==> src/rtl/sa_load_controller.sv <==
// sa_load_controller: streams NREG*N host elements into the SystolicArray register file with skewed IDX, then runs the matmul.
// Latency: each accepted element appears on the SA bus one cycle later; DONE follows the last beat by FLUSH_CYCLES+COMPUTE_CYCLES+1 edges.
// Backpressure: IN_READY is high only in LOAD; an edge without a beat drops SA_EN so the array freezes with the bus held.
module sa_load_controller #(
   parameter int DATA_W         = 16,
   parameter int N              = 8,
   parameter int NREG           = 16,
   parameter int IDX_W          = 5,
   parameter int FLUSH_CYCLES   = 2,
   parameter int COMPUTE_CYCLES = 30
) (
   input  logic              CLK,
   input  logic              RST,
   input  logic              START,
   input  logic              IN_VALID,
   output logic              IN_READY,
   input  logic [DATA_W-1:0] IN_DATA,
   output logic              BUSY,
   output logic              DONE,
   output logic              SA_EN,
   output logic              SA_RF_EN,
   output logic              SA_WRITE,
   output logic [IDX_W-1:0]  SA_IDX,
   output logic [DATA_W-1:0] SA_DIN,
   output logic [3:0]        SA_REG_SELECT
);

   localparam int BEATS  = NREG * N;
   localparam int BEAT_W = $clog2(BEATS);
   localparam int FL_W   = (FLUSH_CYCLES > 1) ? $clog2(FLUSH_CYCLES) : 1;
   localparam int CP_W   = (COMPUTE_CYCLES > 1) ? $clog2(COMPUTE_CYCLES) : 1;

   localparam logic [BEAT_W-1:0] BEAT_LAST = BEAT_W'(BEATS - 1);
   localparam logic [BEAT_W-1:0] N_B       = BEAT_W'(N);
   localparam logic [FL_W-1:0]   FL_LAST   = FL_W'(FLUSH_CYCLES - 1);
   localparam logic [CP_W-1:0]   CP_LAST   = CP_W'(COMPUTE_CYCLES - 1);

   typedef enum logic [2:0] {
      S_IDLE    = 3'd0,
      S_LOAD    = 3'd1,
      S_FLUSH   = 3'd2,
      S_COMPUTE = 3'd3,
      S_FIN     = 3'd4
   } state_t;

   state_t              r_state;
   state_t              w_state_nxt;
   logic [BEAT_W-1:0]   r_beat;
   logic [FL_W-1:0]     r_fl_cnt;
   logic [CP_W-1:0]     r_cp_cnt;

   logic                r_sa_en,    w_sa_en_nxt;
   logic                r_sa_rf_en, w_sa_rf_en_nxt;
   logic                r_sa_write, w_sa_write_nxt;
   logic [IDX_W-1:0]    r_sa_idx,   w_sa_idx_nxt;
   logic [DATA_W-1:0]   r_sa_din,   w_sa_din_nxt;
   logic [3:0]          r_sa_reg,   w_sa_reg_nxt;
   logic                r_done,     w_done_nxt;

   logic                w_in_ready;
   logic                w_beat;
   logic [BEAT_W-1:0]   w_row;
   logic [BEAT_W-1:0]   w_col;
   logic [BEAT_W-1:0]   w_idx_full;

   // Handshake: ready comes straight from the state register, never from IN_VALID.
   assign w_in_ready = (r_state == S_LOAD);
   assign w_beat     = IN_VALID & w_in_ready;

   // Skew: register i gets column j at IDX j+i, folded back by N for the second half of the registers.
   assign w_row      = r_beat / N_B;
   assign w_col      = (r_beat % N_B) + BEAT_W'(1);
   assign w_idx_full = (w_row < N_B) ? (w_col + w_row) : (w_col + w_row - N_B);

   // State register.
   always_ff @(posedge CLK or posedge RST) begin
      if (RST) r_state <= S_IDLE;
      else     r_state <= w_state_nxt;
   end

   // Next state and next values of the registered array bus.
   always_comb begin
      w_state_nxt    = r_state;
      w_sa_en_nxt    = r_sa_en;
      w_sa_rf_en_nxt = r_sa_rf_en;
      w_sa_write_nxt = r_sa_write;
      w_sa_idx_nxt   = r_sa_idx;
      w_sa_din_nxt   = r_sa_din;
      w_sa_reg_nxt   = r_sa_reg;
      w_done_nxt     = 1'b0;
      case (r_state)
         S_IDLE: begin
            w_sa_en_nxt    = 1'b0;
            w_sa_rf_en_nxt = 1'b0;
            w_sa_write_nxt = 1'b0;
            w_sa_idx_nxt   = '0;
            w_sa_din_nxt   = '0;
            w_sa_reg_nxt   = '0;
            if (START) w_state_nxt = S_LOAD;
         end
         S_LOAD: begin
            if (w_beat) begin
               w_sa_en_nxt    = 1'b1;
               w_sa_rf_en_nxt = 1'b1;
               w_sa_write_nxt = 1'b1;
               w_sa_idx_nxt   = IDX_W'(w_idx_full);
               w_sa_din_nxt   = IN_DATA;
               w_sa_reg_nxt   = 4'(w_row);
               if (r_beat == BEAT_LAST) w_state_nxt = S_FLUSH;
            end else begin
               w_sa_en_nxt = 1'b0;
            end
         end
         S_FLUSH: begin
            w_sa_en_nxt    = 1'b1;
            w_sa_rf_en_nxt = 1'b1;
            w_sa_write_nxt = 1'b1;
            if (r_fl_cnt == FL_LAST) w_state_nxt = S_COMPUTE;
         end
         S_COMPUTE: begin
            w_sa_en_nxt    = 1'b1;
            w_sa_rf_en_nxt = 1'b1;
            w_sa_write_nxt = 1'b0;
            if (r_cp_cnt == CP_LAST) w_state_nxt = S_FIN;
         end
         S_FIN: begin
            w_sa_en_nxt    = 1'b0;
            w_sa_rf_en_nxt = 1'b1;
            w_sa_write_nxt = 1'b0;
            w_done_nxt     = 1'b1;
            w_state_nxt    = S_IDLE;
         end
         default: w_state_nxt = S_IDLE;
      endcase
   end

   // Beat, flush and compute counters: cleared outside their own state, saturating at terminal count.
   always_ff @(posedge CLK or posedge RST) begin
      if (RST) begin
         r_beat   <= '0;
         r_fl_cnt <= '0;
         r_cp_cnt <= '0;
      end else begin
         if (r_state != S_LOAD)                      r_beat <= '0;
         else if (w_beat && (r_beat != BEAT_LAST))   r_beat <= r_beat + BEAT_W'(1);

         if (r_state != S_FLUSH)                     r_fl_cnt <= '0;
         else if (r_fl_cnt != FL_LAST)               r_fl_cnt <= r_fl_cnt + FL_W'(1);

         if (r_state != S_COMPUTE)                   r_cp_cnt <= '0;
         else if (r_cp_cnt != CP_LAST)               r_cp_cnt <= r_cp_cnt + CP_W'(1);
      end
   end

   // Registered array bus and DONE pulse.
   always_ff @(posedge CLK or posedge RST) begin
      if (RST) begin
         r_sa_en    <= 1'b0;
         r_sa_rf_en <= 1'b0;
         r_sa_write <= 1'b0;
         r_sa_idx   <= '0;
         r_sa_din   <= '0;
         r_sa_reg   <= '0;
         r_done     <= 1'b0;
      end else begin
         r_sa_en    <= w_sa_en_nxt;
         r_sa_rf_en <= w_sa_rf_en_nxt;
         r_sa_write <= w_sa_write_nxt;
         r_sa_idx   <= w_sa_idx_nxt;
         r_sa_din   <= w_sa_din_nxt;
         r_sa_reg   <= w_sa_reg_nxt;
         r_done     <= w_done_nxt;
      end
   end

   assign IN_READY      = w_in_ready;
   // BUSY stays up through the DONE cycle so the host sees one contiguous busy window.
   assign BUSY          = (r_state != S_IDLE) | r_done;
   assign DONE          = r_done;
   assign SA_EN         = r_sa_en;
   assign SA_RF_EN      = r_sa_rf_en;
   assign SA_WRITE      = r_sa_write;
   assign SA_IDX        = r_sa_idx;
   assign SA_DIN        = r_sa_din;
   assign SA_REG_SELECT = r_sa_reg;

endmodule

==> config.mk <==
export PLATFORM = ihp-sg13g2
export DESIGN_NAME = sa_load_controller
export DESIGN_NICKNAME = d
export VERILOG_FILES = /design/src/rtl/sa_load_controller.sv
export SDC_FILE = /design/constraint.sdc
export NUM_CORES = 1
export LEC_CHECK = 0
export BUFFER_PORTS_ARGS = -buffer_cell sg13g2_buf_2
export CORE_ASPECT_RATIO = 1.4
export CORE_UTILIZATION = 42
export CTS_CLUSTER_SIZE = 4
export DETAILED_ROUTE_END_ITERATION = 7
export PLACE_DENSITY = 0.64
export SLEW_MARGIN = 10
export SYNTH_ARGS = -nofsm -noshare
export SYNTH_HDL_FRONTEND = slang
export SYNTH_SLANG_ARGS = --single-unit
==> constraint.sdc <==
create_clock -name CLK -period 1.5 [get_ports CLK]
set_input_delay 0.075 -clock CLK [delete_from_list [all_inputs] [get_ports CLK]]
set_output_delay 0.075 -clock CLK [all_outputs]
set_load 0.05 [all_outputs]
==> run_results.csv, run 1 <==
group,metric,value,unit
detailed_routing,detail_route.first_pass.iterations,4,
critical_path,setup.worst_path.class,"flop to primary output",
critical_path,worst_setup_path_end_kind,"primary output",
sta,max_freq,0.938,GHz
global_routing,first_global_vias,1606,
final_layout,post_route_cells_drive_above_1_share,24.2,%
critical_path,setup.worst_path.start_class,"flop",
pwr,power.ir.vdd_worst,2970,uV
sta,number_of_max_fanout_violations_in_the_final_report,0,
final_layout,num_antenna_cells,0,
die,initial_core_util,42.9,%
sta,setup_viol,0,
pwr,cellPowerDensity,784,mW/mm^2
sta,worst_clock_skew,0.00351,ns
pwr,seq_power_share,58.4,%
global_routing,groute.layer.metal2.usage,14.7,%
pwr,switching_share,28.0,%
run,total_of_max_cap_violations,0,
min_path,hp-class,"input port to flop",
clock_tree,h-tree-depth,3,
yosys,post_synthesis_cell_type_count,28,
pwr,p_sw,0.000941,W
sta,final_critical_path_setup_slack,0.434,ns
die,ioPinCount,51,
sta,final-hold-violation-count,0,
yosys,yosys-top-cells-area,"sg13g2_dfrbpq_1 (58%), sg13g2_a21o_1 (6.1%), sg13g2_nor2b_1 (5.4%), sg13g2_o21ai_1 (5.1%), sg13g2_a21oi_1 (3.4%)",
clock_tree,cts-resized-gates,0,
yosys,syn-cell-area,0.00372,mm^2
critical_path,critical_path.reg2reg.endpoint,"SA_DIN[0]$_DFFE_PP0P_",
yosys,flip_flop_and_latch_count_after_synthesis,44,
placement,port-buffer-count,49,
critical_path,critPathMaxFanout,6,
critical_path,crit_arrival,0.99,ns
detailed_routing,routed-via-count,1555,
die,design.core.area,0.00868,mm^2
global_routing,grt.metal4_usage,0,%
sta,drv_slew,0,
sta,shortest_clock_period_the_worst_path_allows_after_layout,1.07,ns
pwr,p_leak,296,nW
yosys,yosys_warnings,1,
detailed_routing,vias_per_cell,5.89,
placement,placement_setup_slack,0.479,ns
critical_path,worst-r2r-setup-slack,0.48,ns
detailed_routing,remaining_drc_errors,0,
placement,gpl.final_weighted_congestion,0.453,
critical_path,worstPathRequired,1.42,ns
yosys,synthDominantCellAreaShare,57.9,%
clock_tree,worst_skew_pair.late_latency,0.23,ns
clock_tree,cts-buffers-inserted,9,
clock_tree,clock_sink_count,44,
sta,tightestPinTransition,0.264,ns
final_layout,layout-area-overhead-vs-synth,14.9,%
clock_tree,clock_tree_from_tritoncts,"done",
status,outcome,"completed",
placement,dpl.hpwl,4990,um
sta,setup_tns,0,ns
global_routing,grt_busiest_layer,"Metal2",
die,floorplan.rows,29,
yosys,synth.largest_area_cell,"sg13g2_dfrbpq_1",
pwr,power.combinational.fraction,27.0,%
detailed_routing,initialDrtViolationCount,109,
pwr,p_total,0.00336,W
yosys,synth_sequential_area_ratio,57.9,%
pwr,clk_network_pwr_share,14.5,%
sta,finalHoldWorstSlack,0.0299,ns
die,floorplan.die.height,146,um
clock_tree,cts-root-to-sink-buffers,2,
die,number_of_tap_cells_added_at_floorplan,0,
min_path,hold_path_startpoint,"IN_DATA[14]",
clock_tree,cts.clk_slew.worst_paths,0.05,ns
global_routing,grt_first_pass_wirelength,10200,um
sta,timing.max_slew.rel_slack,89.5,%
critical_path,critical_path.reg2reg.startpoint,"r_state[0]$_DFFE_PP0P_",
yosys,syn_nets,216,
global_routing,gr-usage-metal3,8.15,%
die,overall_die_area,0.0168,mm^2
detailed_routing,wire_per_inst,24.7,um
pwr,cellInternalPower,0.00241,W
min_path,timing.hold.worst_path_depth,2,
yosys,synth_cells,196,
min_path,hold_endpoint,"SA_DIN[14]$_DFFE_PP0P_",
global_routing,grt-ovfl-total,0,
yosys,synth_area_per_cell,19.0,um^2
detailed_routing,antenna_violating_nets_post_route,0,
sta,grt_setup_unrepaired,"no",
final_layout,finish.net_count,282,
global_routing,antenna_found_initial,0,
global_routing,grt_use_total,5.56,%
die,die_x,115,um
sta,final.period_utilization,71.1,%
detailed_routing,detail_route.wirelength,6520,um
global_routing,grt_max_degree,9,
clock_tree,cts_root_buffer,"sg13g2_buf_4",
yosys,synth_top_flop_cell,"sg13g2_dfrbpq_1",
critical_path,reg2regPathDepth,5,
kinds of logic (layout without fill, tap and decap cells):
family,after synthesis,in the layout,synth area share (%)
AOI/OAI and AO/OA,55,55,15.2
xor gates and xnor gates,8,8,3.12
buffers and inverters,21,89,6.28
DFF,44,44,57.9
muxes,2,2,0.974
other,1,1,0.195
and+or+nand+nor,65,65,16.3
sequential cells by signal, indices dropped and copies added, names as in the netlist:
register,cells
DONE,1
SA_DIN,16
SA_EN,1
SA_IDX,4
SA_REG_SELECT,4
SA_RF_EN,1
SA_WRITE,1
r_beat,7
r_cp_cnt,5
r_fl_cnt,1
r_state,3
cells in the final DEF (no fill, tap or decap), drive strengths merged:
master | Yosys | routed
dlygate4sd3 | 0 | 1
nand2 | 6 | 6
nand3 | 4 | 4
o21ai | 21 | 21
a21o | 18 | 18
or3 | 1 | 1
nor2 | 11 | 11
or2 | 1 | 1
nand4 | 4 | 4
dfrbpq | 44 | 44
a21oi | 14 | 14
mux2 | 2 | 2
nor3 | 5 | 5
and4 | 2 | 2
tielo | 1 | 1
nor2b | 25 | 25
and2 | 3 | 3
inv | 8 | 12
a22oi | 2 | 2
xnor2 | 3 | 3
xor2 | 5 | 5
buf | 13 | 76
and3 | 3 | 3
timing repair:
action                                 in CTS  in global routing
setup endpoints to repair                   0                  0
hold buffers                                0                  1
setup buffers                               0                  0
endpoints found under the hold margin       0                  1
layer usage:
| metal | part of all wire (%) | wire (um) |
|---|---|---|
| Metal2 | 57 | 3720 |
| Metal3 | 42 | 2750 |
| Metal4 | 0.80 | 52 |
| Metal5 | 0 | 0 |
worst max-delay path: stages (launching register included):
cell and delay, ns:
sg13g2_dfrbpq_1 0.20, sg13g2_nor2_1 0.09, sg13g2_nand2_1 0.20, sg13g2_inv_2 0.11
sg13g2_buf_2 0.17
power groups by stage:
stage | logic, W | registers, W | clock network, W
3_3_place_gp | 0.000911 | 0.00198 | 0
4_1_cts | 0.000917 | 0.00196 | 0.000502
3_5_place_dp | 0.000914 | 0.00198 | 0
6_report | 0.000908 | 0.00196 | 0.000487
2_1_floorplan | 0.000433 | 0.00224 | 0
5_1_grt | 0.000976 | 0.00198 | 0.000544
how the worst max path moves through the flow:
stage,endpoint,slack [ns],start
after floorplan,DONE$_DFF_PP0_,0.45,RST
after global placement,r_state[0]$_DFFE_PP0P_,0.51,r_cp_cnt[0]$_DFFE_PP0P_
after detailed placement,r_state[1]$_DFFE_PP0P_,0.48,r_cp_cnt[0]$_DFFE_PP0P_
after CTS,IN_READY,0.40,r_state[1]$_DFFE_PP0P_
after global routing,IN_READY,0.30,r_state[1]$_DFFE_PP0P_
final,IN_READY,0.43,r_state[1]$_DFFE_PP0P_
Yosys cell counts (2+ instances only):
cell type        instances
sg13g2_dfrbpq_1         44
sg13g2_nor2b_1          22
sg13g2_o21ai_1          21
sg13g2_a21o_1           18
sg13g2_a21oi_1          14
sg13g2_nor2_1           10
sg13g2_inv_1             7
sg13g2_nand2_1           6
sg13g2_nor3_1            5
sg13g2_xor2_1            5
sg13g2_buf_2             4
sg13g2_buf_8             4
sg13g2_nand3_1           4
sg13g2_nand4_1           4
sg13g2_and2_1            3
sg13g2_and3_1            3
sg13g2_buf_4             3
sg13g2_nor2b_2           3
sg13g2_xnor2_1           3
sg13g2_a22oi_1           2
sg13g2_and4_1            2
sg13g2_buf_1             2
sg13g2_mux2_1            2
cell type report:
cell class	count	area, um^2
tie cells	1	7.26
inverters	8	45.4
flip-flops and latches	44	2160
fillers	511	4400
clock inverters	4	21.8
repair buffers	68	591
multi-input cells	130	1330
clock buffers	9	131
per-stage QoR:
step | util, % | instances | area [um^2]
floorplan | - | 196 | 3720
global placement | 47.4 | 250 | 4110
detailed placement | 47.4 | 250 | 4110
CTS | 49.1 | 263 | 4260
global route | 49.3 | 264 | 4280
finish | 49.3 | 264 | 4280
(Power assumes the default switching activity.)
==> inputs of run 2 (changes only) <==
--- a/config.mk
+++ b/config.mk
@@ -10,7 +10,7 @@
 export CORE_UTILIZATION = 42
 export CTS_CLUSTER_SIZE = 4
 export DETAILED_ROUTE_END_ITERATION = 7
-export PLACE_DENSITY = 0.64
+export PLACE_DENSITY = 0.66
 export SLEW_MARGIN = 10
 export SYNTH_ARGS = -nofsm -noshare
 export SYNTH_HDL_FRONTEND = slang
==> constraint.sdc (replaced) <==
create_clock -name CLK -period 0.85 [get_ports CLK]
set_input_delay 0.0425 -clock CLK [delete_from_list [all_inputs] [get_ports CLK]]
set_output_delay 0.0425 -clock CLK [all_outputs]
set_load 0.05 [all_outputs]
==> run 2 against run 1 <==
The flow now finishes with violations (setup timing). Critical path depth unchanged. Sequential power increased by 75%. Sequential cell count unchanged. Die area unchanged. Design area increased by 18%. Combinational power increased by 140%. Worst setup slack got worse by 0.53 ns. Total power increased by 92%. Register-to-register slack got worse by 0.55 ns. Global-route usage increased by 0.63 points. Sequential share of layout area decreased by 7.7 points.
==> run_results.csv, run 2 (synthesis gave the netlist of run 1 again) <==
group,metric,value,unit
critical_path,setup.worst_path.start_class,"flop",
clock_tree,cts-root-to-sink-buffers,2,
die,die_x,115,um
critical_path,worst-r2r-setup-slack,-0.07,ns
status,violations,"setup timing",
critical_path,reg2regPathDepth,7,
global_routing,grt-ovfl-total,0,
global_routing,grt_max_degree,9,
pwr,p_leak,265,nW
critical_path,cp_slowest_cell,"sg13g2_dfrbpq_2",
sta,final-hold-violation-count,0,
critical_path,crit_path_frequent_cell,"sg13g2_buf_8",
final_layout,nFillCells,461,
final_layout,layout-area-overhead-vs-synth,36.0,%
die,overall_die_area,0.0168,mm^2
detailed_routing,vias_per_cell,5.53,
critical_path,critical_path.reg2reg.startpoint,"r_state[1]$_DFFE_PP0P_",
final_layout,area_used_by_multi_input_combinational_logic,0.00140,mm^2
critical_path,cp_num_cells,4,
final_layout,instances_no_fill,311,
detailed_routing,detail_route.first_pass.iterations,4,
sta,grt_setup_unrepaired,"yes",
clock_tree,clock_tree_from_tritoncts,"done",
detailed_routing,antenna_violating_nets_post_route,0,
critical_path,worstPathBufferInverterCount,2,
sta,tightestPinTransition,0.223,ns
sta,max_freq,1.06,GHz
critical_path,crit_family,"simple AND/OR/NAND/NOR gates",
sta,final_critical_path_setup_slack,-0.0953,ns
final_layout,mostFrequentLayoutCells,"sg13g2_buf_2 (53), sg13g2_dfrbpq_1 (41), sg13g2_buf_1 (32)",
die,design.core.area,0.00868,mm^2
critical_path,crit_path_end,"BUSY",
die,number_of_tap_cells_added_at_floorplan,0,
pwr,cellPowerDensity,1270,mW/mm^2
detailed_routing,detail_route.wirelength,7110,um
clock_tree,h-tree-depth,3,
global_routing,grt_use_total,6.18,%
clock_tree,worst_skew_pair.late_latency,0.23,ns
sta,worst_clock_skew,0.00444,ns
global_routing,antenna_found_initial,0,
sta,setup_viol,27,
placement,place_inst,271,
detailed_routing,wire_per_inst,22.9,um
clock_tree,cts.clk_slew.worst_paths,0.04,ns
run,total_of_max_cap_violations,0,
final_layout,post_route_cells_drive_above_1_share,33.8,%
critical_path,critPathMaxFanout,3,
die,ioPinCount,51,
critical_path,timing.critical_path.cells,"or2_1 > buf_8 > or3_2 > buf_8",
die,floorplan.rows,29,
pwr,power.ir.vdd_worst,6800,uV
sta,number_of_max_fanout_violations_in_the_final_report,0,
critical_path,worstPathRequired,0.81,ns
clock_tree,cts_root_buffer,"sg13g2_buf_4",
sta,shortest_clock_period_the_worst_path_allows_after_layout,0.945,ns
final_layout,register_area,0.00216,mm^2
status,outcome,"finished with violations",
detailed_routing,remaining_drc_errors,0,
placement,port-buffer-count,49,
min_path,hp-class,"input port to asynchronous set/reset pin",
placement,dpl.hpwl,5230,um
final_layout,largest_register_ff_count,16,
pwr,switching_share,27.6,%
sta,finalHoldWorstSlack,0.0838,ns
pwr,p_sw,0.00177,W
sta,drv_slew,0,
global_routing,first_global_vias,1795,
pwr,clk_network_pwr_share,13.2,%
critical_path,setup_crit_start,"r_state[1]$_DFFE_PP0P_",
critical_path,crit_arrival,0.90,ns
clock_tree,cts-buffers-inserted,9,
final_layout,finish.net_count,329,
sta,final.period_utilization,111,%
pwr,cellInternalPower,0.00466,W
final_layout,utilization,58.3,%
critical_path,worst_setup_path_end_kind,"primary output",
placement,gpl.final_weighted_congestion,0.454,
critical_path,setup.worst_path.class,"flop to primary output",
final_layout,num_antenna_cells,0,
die,floorplan.die.height,146,um
sta,timing.max_slew.rel_slack,91.1,%
die,initial_core_util,42.9,%
critical_path,critical_path.reg2reg.endpoint,"SA_IDX[3]$_DFFE_PP0P_",
detailed_routing,routed-via-count,1720,
pwr,seq_power_share,53.3,%
global_routing,grt_first_pass_wirelength,11400,um
pwr,power.combinational.fraction,33.5,%
final_layout,final_common_cell,"sg13g2_buf_2",
detailed_routing,initialDrtViolationCount,112,
clock_tree,clock_sink_count,44,
critical_path,slowest_delay,0.19,ns
-- run 2: cell count changes in the layout (fill, tap and decap cells not counted), sizes merged --
cell,delta
buf,+32
dlygate4sd3,+15
-- run 2: worst min path at each step --
stage                                         to        start  cells after the start  slack (ns)
final                      SA_IDX[1]$_DFFE_PP0P_          RST                      2        0.08
after global routing       SA_IDX[1]$_DFFE_PP0P_          RST                      2        0.06
after CTS                  SA_IDX[1]$_DFFE_PP0P_          RST                      2        0.07
after detailed placement  SA_DIN[13]$_DFFE_PP0P_  IN_DATA[13]                      2        0.23
after global placement     SA_DIN[6]$_DFFE_PP0P_   IN_DATA[6]                      2        0.23
after floorplan            SA_DIN[6]$_DFFE_PP0P_   IN_DATA[6]                      1        0.17
-- run 2: cell type report --
class,instances,share of cell area (%)
repair buffers,115,25.6
multi-input cells,130,27.5
clock inverters,4,0.430
clock buffers,9,2.58
flip-flops and latches,44,42.7
tie cells,1,0.143
inverters,8,1.00
-- run 2: power groups by stage --
stage	registers [W]	logic, W	clock network, W
floorplan	0.00395	0.000776	0
global placement	0.00345	0.00176	0
detailed placement	0.00346	0.00177	0
CTS	0.00343	0.00204	0.000886
global route	0.00346	0.00229	0.000966
finish	0.00343	0.00215	0.000847
-- run 2: metrics by stage --
step / cell area, um^2 / total power [W] / setup WS (ns) / setup TNS (ns)
2_1_floorplan: 3750 / 0.00472 / -0.0865 / -1.14
3_3_place_gp: 4320 / 0.00521 / 0.00111 / 0
3_5_place_dp: 4320 / 0.00523 / -0.0173 / -0.0286
4_1_cts: 4920 / 0.00636 / -0.102 / -0.649
5_1_grt: 5070 / 0.00671 / -0.146 / -2.57
6_report: 5070 / 0.00643 / -0.0953 / -1.12
-- run 2: what timing repair did --
| item | CTS | global route |
|---|---|---|
| setup buffers | 8 | 4 |
| gates resized for setup | 23 | 24 |
| endpoints found under the hold margin | 16 | 0 |
| pin swaps | 10 | 9 |
| endpoints found under the setup margin | 17 | 41 |
| hold buffers | 16 | 0 |
-- run 2: routing by layer --
layer	vias up	GRT usage, %	routed length [um]
Metal5	-	0	0
Metal4	0	0	30
Metal3	10	8.23	2680
Metal2	781	17.4	4400
Metal1	929	-	-
==> inputs of run 3 (changes only) <==
--- a/config.mk
+++ b/config.mk
@@ -11,6 +11,7 @@
 export CTS_CLUSTER_SIZE = 4
 export DETAILED_ROUTE_END_ITERATION = 7
 export PLACE_DENSITY = 0.66
+export RECOVER_POWER = 100
 export SLEW_MARGIN = 10
 export SYNTH_ARGS = -nofsm -noshare
 export SYNTH_HDL_FRONTEND = slang
==> run 3 against run 2 <==
First-iteration DRC count is 30% lower. Sequential cell count stayed put. Final cell count stayed put. Clock skew hardly changed. Wire length is 0.35% lower. Highest routed layer unchanged. Maximum frequency hardly changed. Clock-buffer cell count stayed put. Via count is 0.35% lower. Combinational power is 2% lower. Total power is 0.77% lower. The flow still finishes with violations (setup timing). Critical path type unchanged. Utilization is 0.42 points lower. Clock power hardly changed.
==> run_results.csv, run 3 (synthesis gave the netlist of run 1 again) <==
group,metric,value,unit
detailed_routing,vias_per_cell,5.51,
sta,shortest_clock_period_the_worst_path_allows_after_layout,0.945,ns
detailed_routing,routed-via-count,1714,
die,die_x,115,um
global_routing,antenna_found_initial,0,
detailed_routing,wl_metal3,2660,um
critical_path,critPathMaxFanout,3,
die,design.core.area,0.00868,mm^2
pwr,clk_network_pwr_share,13.3,%
pwr,p_total,0.00638,W
pwr,p_leak,264,nW
sta,grt_setup_unrepaired,"yes",
final_layout,num_antenna_cells,0,
critical_path,setup.worst_path.start_class,"flop",
pwr,power.ir.vdd_worst,6810,uV
clock_tree,cts-buffers-inserted,9,
global_routing,grt_use_total,6.18,%
placement,dpl.hpwl,5230,um
sta,final-hold-violation-count,0,
detailed_routing,antenna_violating_nets_post_route,0,
detailed_routing,detail_route.wirelength,7090,um
clock_tree,cts.clk_slew.worst_paths,0.04,ns
sta,drv_slew,0,
min_path,hp-class,"input port to flop",
detailed_routing,wire_per_inst,22.8,um
sta,max_freq,1.06,GHz
final_layout,final_common_cell,"sg13g2_buf_1",
detailed_routing,detail_route.first_pass.iterations,4,
clock_tree,clock_sink_count,44,
critical_path,worst_setup_path_end_kind,"primary output",
critical_path,crit_family,"simple AND/OR/NAND/NOR gates",
global_routing,grt-ovfl-total,0,
run,total_of_max_cap_violations,0,
detailed_routing,initialDrtViolationCount,78,
detailed_routing,remaining_drc_errors,0,
placement,port-buffer-count,49,
pwr,switching_share,27.7,%
sta,setup_viol,27,
critical_path,cp_slowest_cell,"sg13g2_dfrbpq_2",
status,violations,"setup timing",
final_layout,nFillCells,475,
sta,tightestPinTransition,0.226,ns
clock_tree,h-tree-depth,3,
sta,setup_tns,-1.14,ns
detailed_routing,detailed_routed_wire_length_on_metal4,14,um
die,number_of_tap_cells_added_at_floorplan,0,
critical_path,setup.worst_path.class,"flop to primary output",
final_layout,mostFrequentLayoutCells,"sg13g2_buf_1 (51), sg13g2_dfrbpq_1 (41), sg13g2_buf_2 (34)",
critical_path,worstPathBufferInverterCount,2,
pwr,cellInternalPower,0.00461,W
sta,final_critical_path_setup_slack,-0.0946,ns
sta,number_of_max_fanout_violations_in_the_final_report,0,
pwr,seq_power_share,53.7,%
critical_path,crit_path_frequent_cell,"sg13g2_buf_8",
pwr,power.combinational.fraction,33.1,%
pwr,p_sw,0.00177,W
pwr,cellPowerDensity,1270,mW/mm^2
die,floorplan.die.height,146,um
sta,timing.max_slew.rel_slack,91.0,%
critical_path,worstPathRequired,0.81,ns
clock_tree,clock_tree_from_tritoncts,"done",
global_routing,grt_first_pass_wirelength,11400,um
die,ioPinCount,51,
final_layout,finish.net_count,329,
clock_tree,cts-root-to-sink-buffers,2,
final_layout,layout.cell_area.non_filler,0.00503,mm^2
critical_path,timing.critical_path.cells,"or2_1 > buf_8 > or3_2 > buf_8",
global_routing,first_global_vias,1795,
final_layout,post_route_cells_drive_above_1_share,27.3,%
die,overall_die_area,0.0168,mm^2
sta,final.period_utilization,111,%
die,floorplan.rows,29,
global_routing,grt_max_degree,9,
final_layout,layout-area-overhead-vs-synth,35.0,%
final_layout,largest_register_ff_count,16,
placement,gpl.final_weighted_congestion,0.454,
clock_tree,cts_root_buffer,"sg13g2_buf_4",
clock_tree,worst_skew_pair.late_latency,0.23,ns
die,initial_core_util,42.9,%
detailed_routing,wl_metal2,4410,um
placement,placed_area,0.00432,mm^2
critical_path,slowest_delay,0.19,ns
sta,worst_clock_skew,0.00461,ns
status,outcome,"finished with violations",
critical_path,crit_arrival,0.90,ns
==> run 3: cell types whose count changed in the layout (fill, tap and decap cells not counted) <==
cell	previous run	this run
sg13g2_buf_1	32	51
sg13g2_buf_2	53	34
sg13g2_inv_1	10	11
sg13g2_inv_2	1	0
==> run 3: worst paths after layout <==
check | from | slack, ns | cells past startpoint | endpoint
max in group asynchronous | RST | 0.39 | 3 | r_cp_cnt[4]$_DFFE_PP0P_
max | r_state[1]$_DFFE_PP0P_ | -0.09 | 4 | BUSY
min reg2reg | SA_IDX[0]$_DFFE_PP0P_ | 0.30 | 2 | SA_IDX[0]$_DFFE_PP0P_
max reg2reg | r_state[1]$_DFFE_PP0P_ | -0.07 | 7 | SA_IDX[3]$_DFFE_PP0P_
min in group asynchronous | RST | 0.17 | 2 | SA_IDX[1]$_DFFE_PP0P_
min | START | 0.15 | 4 | r_state[0]$_DFFE_PP0P_
==> run 3: cell type report <==
class | instances | area [um^2] | area share (%)
flip-flops and latches | 44 | 2160 | 43.0
multi-input cells | 130 | 1400 | 27.7
tie cells | 1 | 7.26 | 0.144
inverters | 8 | 49.0 | 0.974
clock inverters | 4 | 21.8 | 0.433
clock buffers | 9 | 131 | 2.60
repair buffers | 115 | 1260 | 25.1
==> run 3: power by group through the flow <==
stage / logic, W / clock network [W] / registers, W
CTS: 0.00204 / 0.000886 / 0.00343
global route: 0.00224 / 0.000966 / 0.00346
global placement: 0.00176 / 0 / 0.00345
finish: 0.00211 / 0.000848 / 0.00342
floorplan: 0.000776 / 0 / 0.00395
detailed placement: 0.00177 / 0 / 0.00346
==> run 3: routing by layer <==
metal | share of wire (%) | global-route usage [%]
Metal3 | 38 | 8.23
Metal5 | 0 | 0
Metal4 | 0.20 | 0
Metal2 | 62 | 17.4
==> run 3: worst min-delay path, cell delays in order <==
cell	delay [ns]
sg13g2_buf_2	0.05
sg13g2_mux2_1	0.09
sg13g2_o21ai_1	0.08
sg13g2_a21oi_1	0.05
==> run 3: repair_timing <==
action | in CTS | in global routing
pin swaps | 10 | 9
hold buffers | 16 | 0
endpoints found under the hold margin | 16 | 0
setup endpoints to repair | 17 | 41
cloned | 0 | 0
setup buffers | 8 | 4
resized for setup | 23 | 24
==> run 3: metrics by stage <==
stage	worst slack [ns]	instances	utilization (%)	hold slack, ns
2_1_floorplan	-0.0865	196	-	0.167
3_3_place_gp	0.00111	271	49.8	0.231
3_5_place_dp	-0.0173	271	49.8	0.233
4_1_cts	-0.102	307	56.6	0.0722
5_1_grt	-0.146	311	57.9	0.154
6_report	-0.0946	311	57.9	0.152
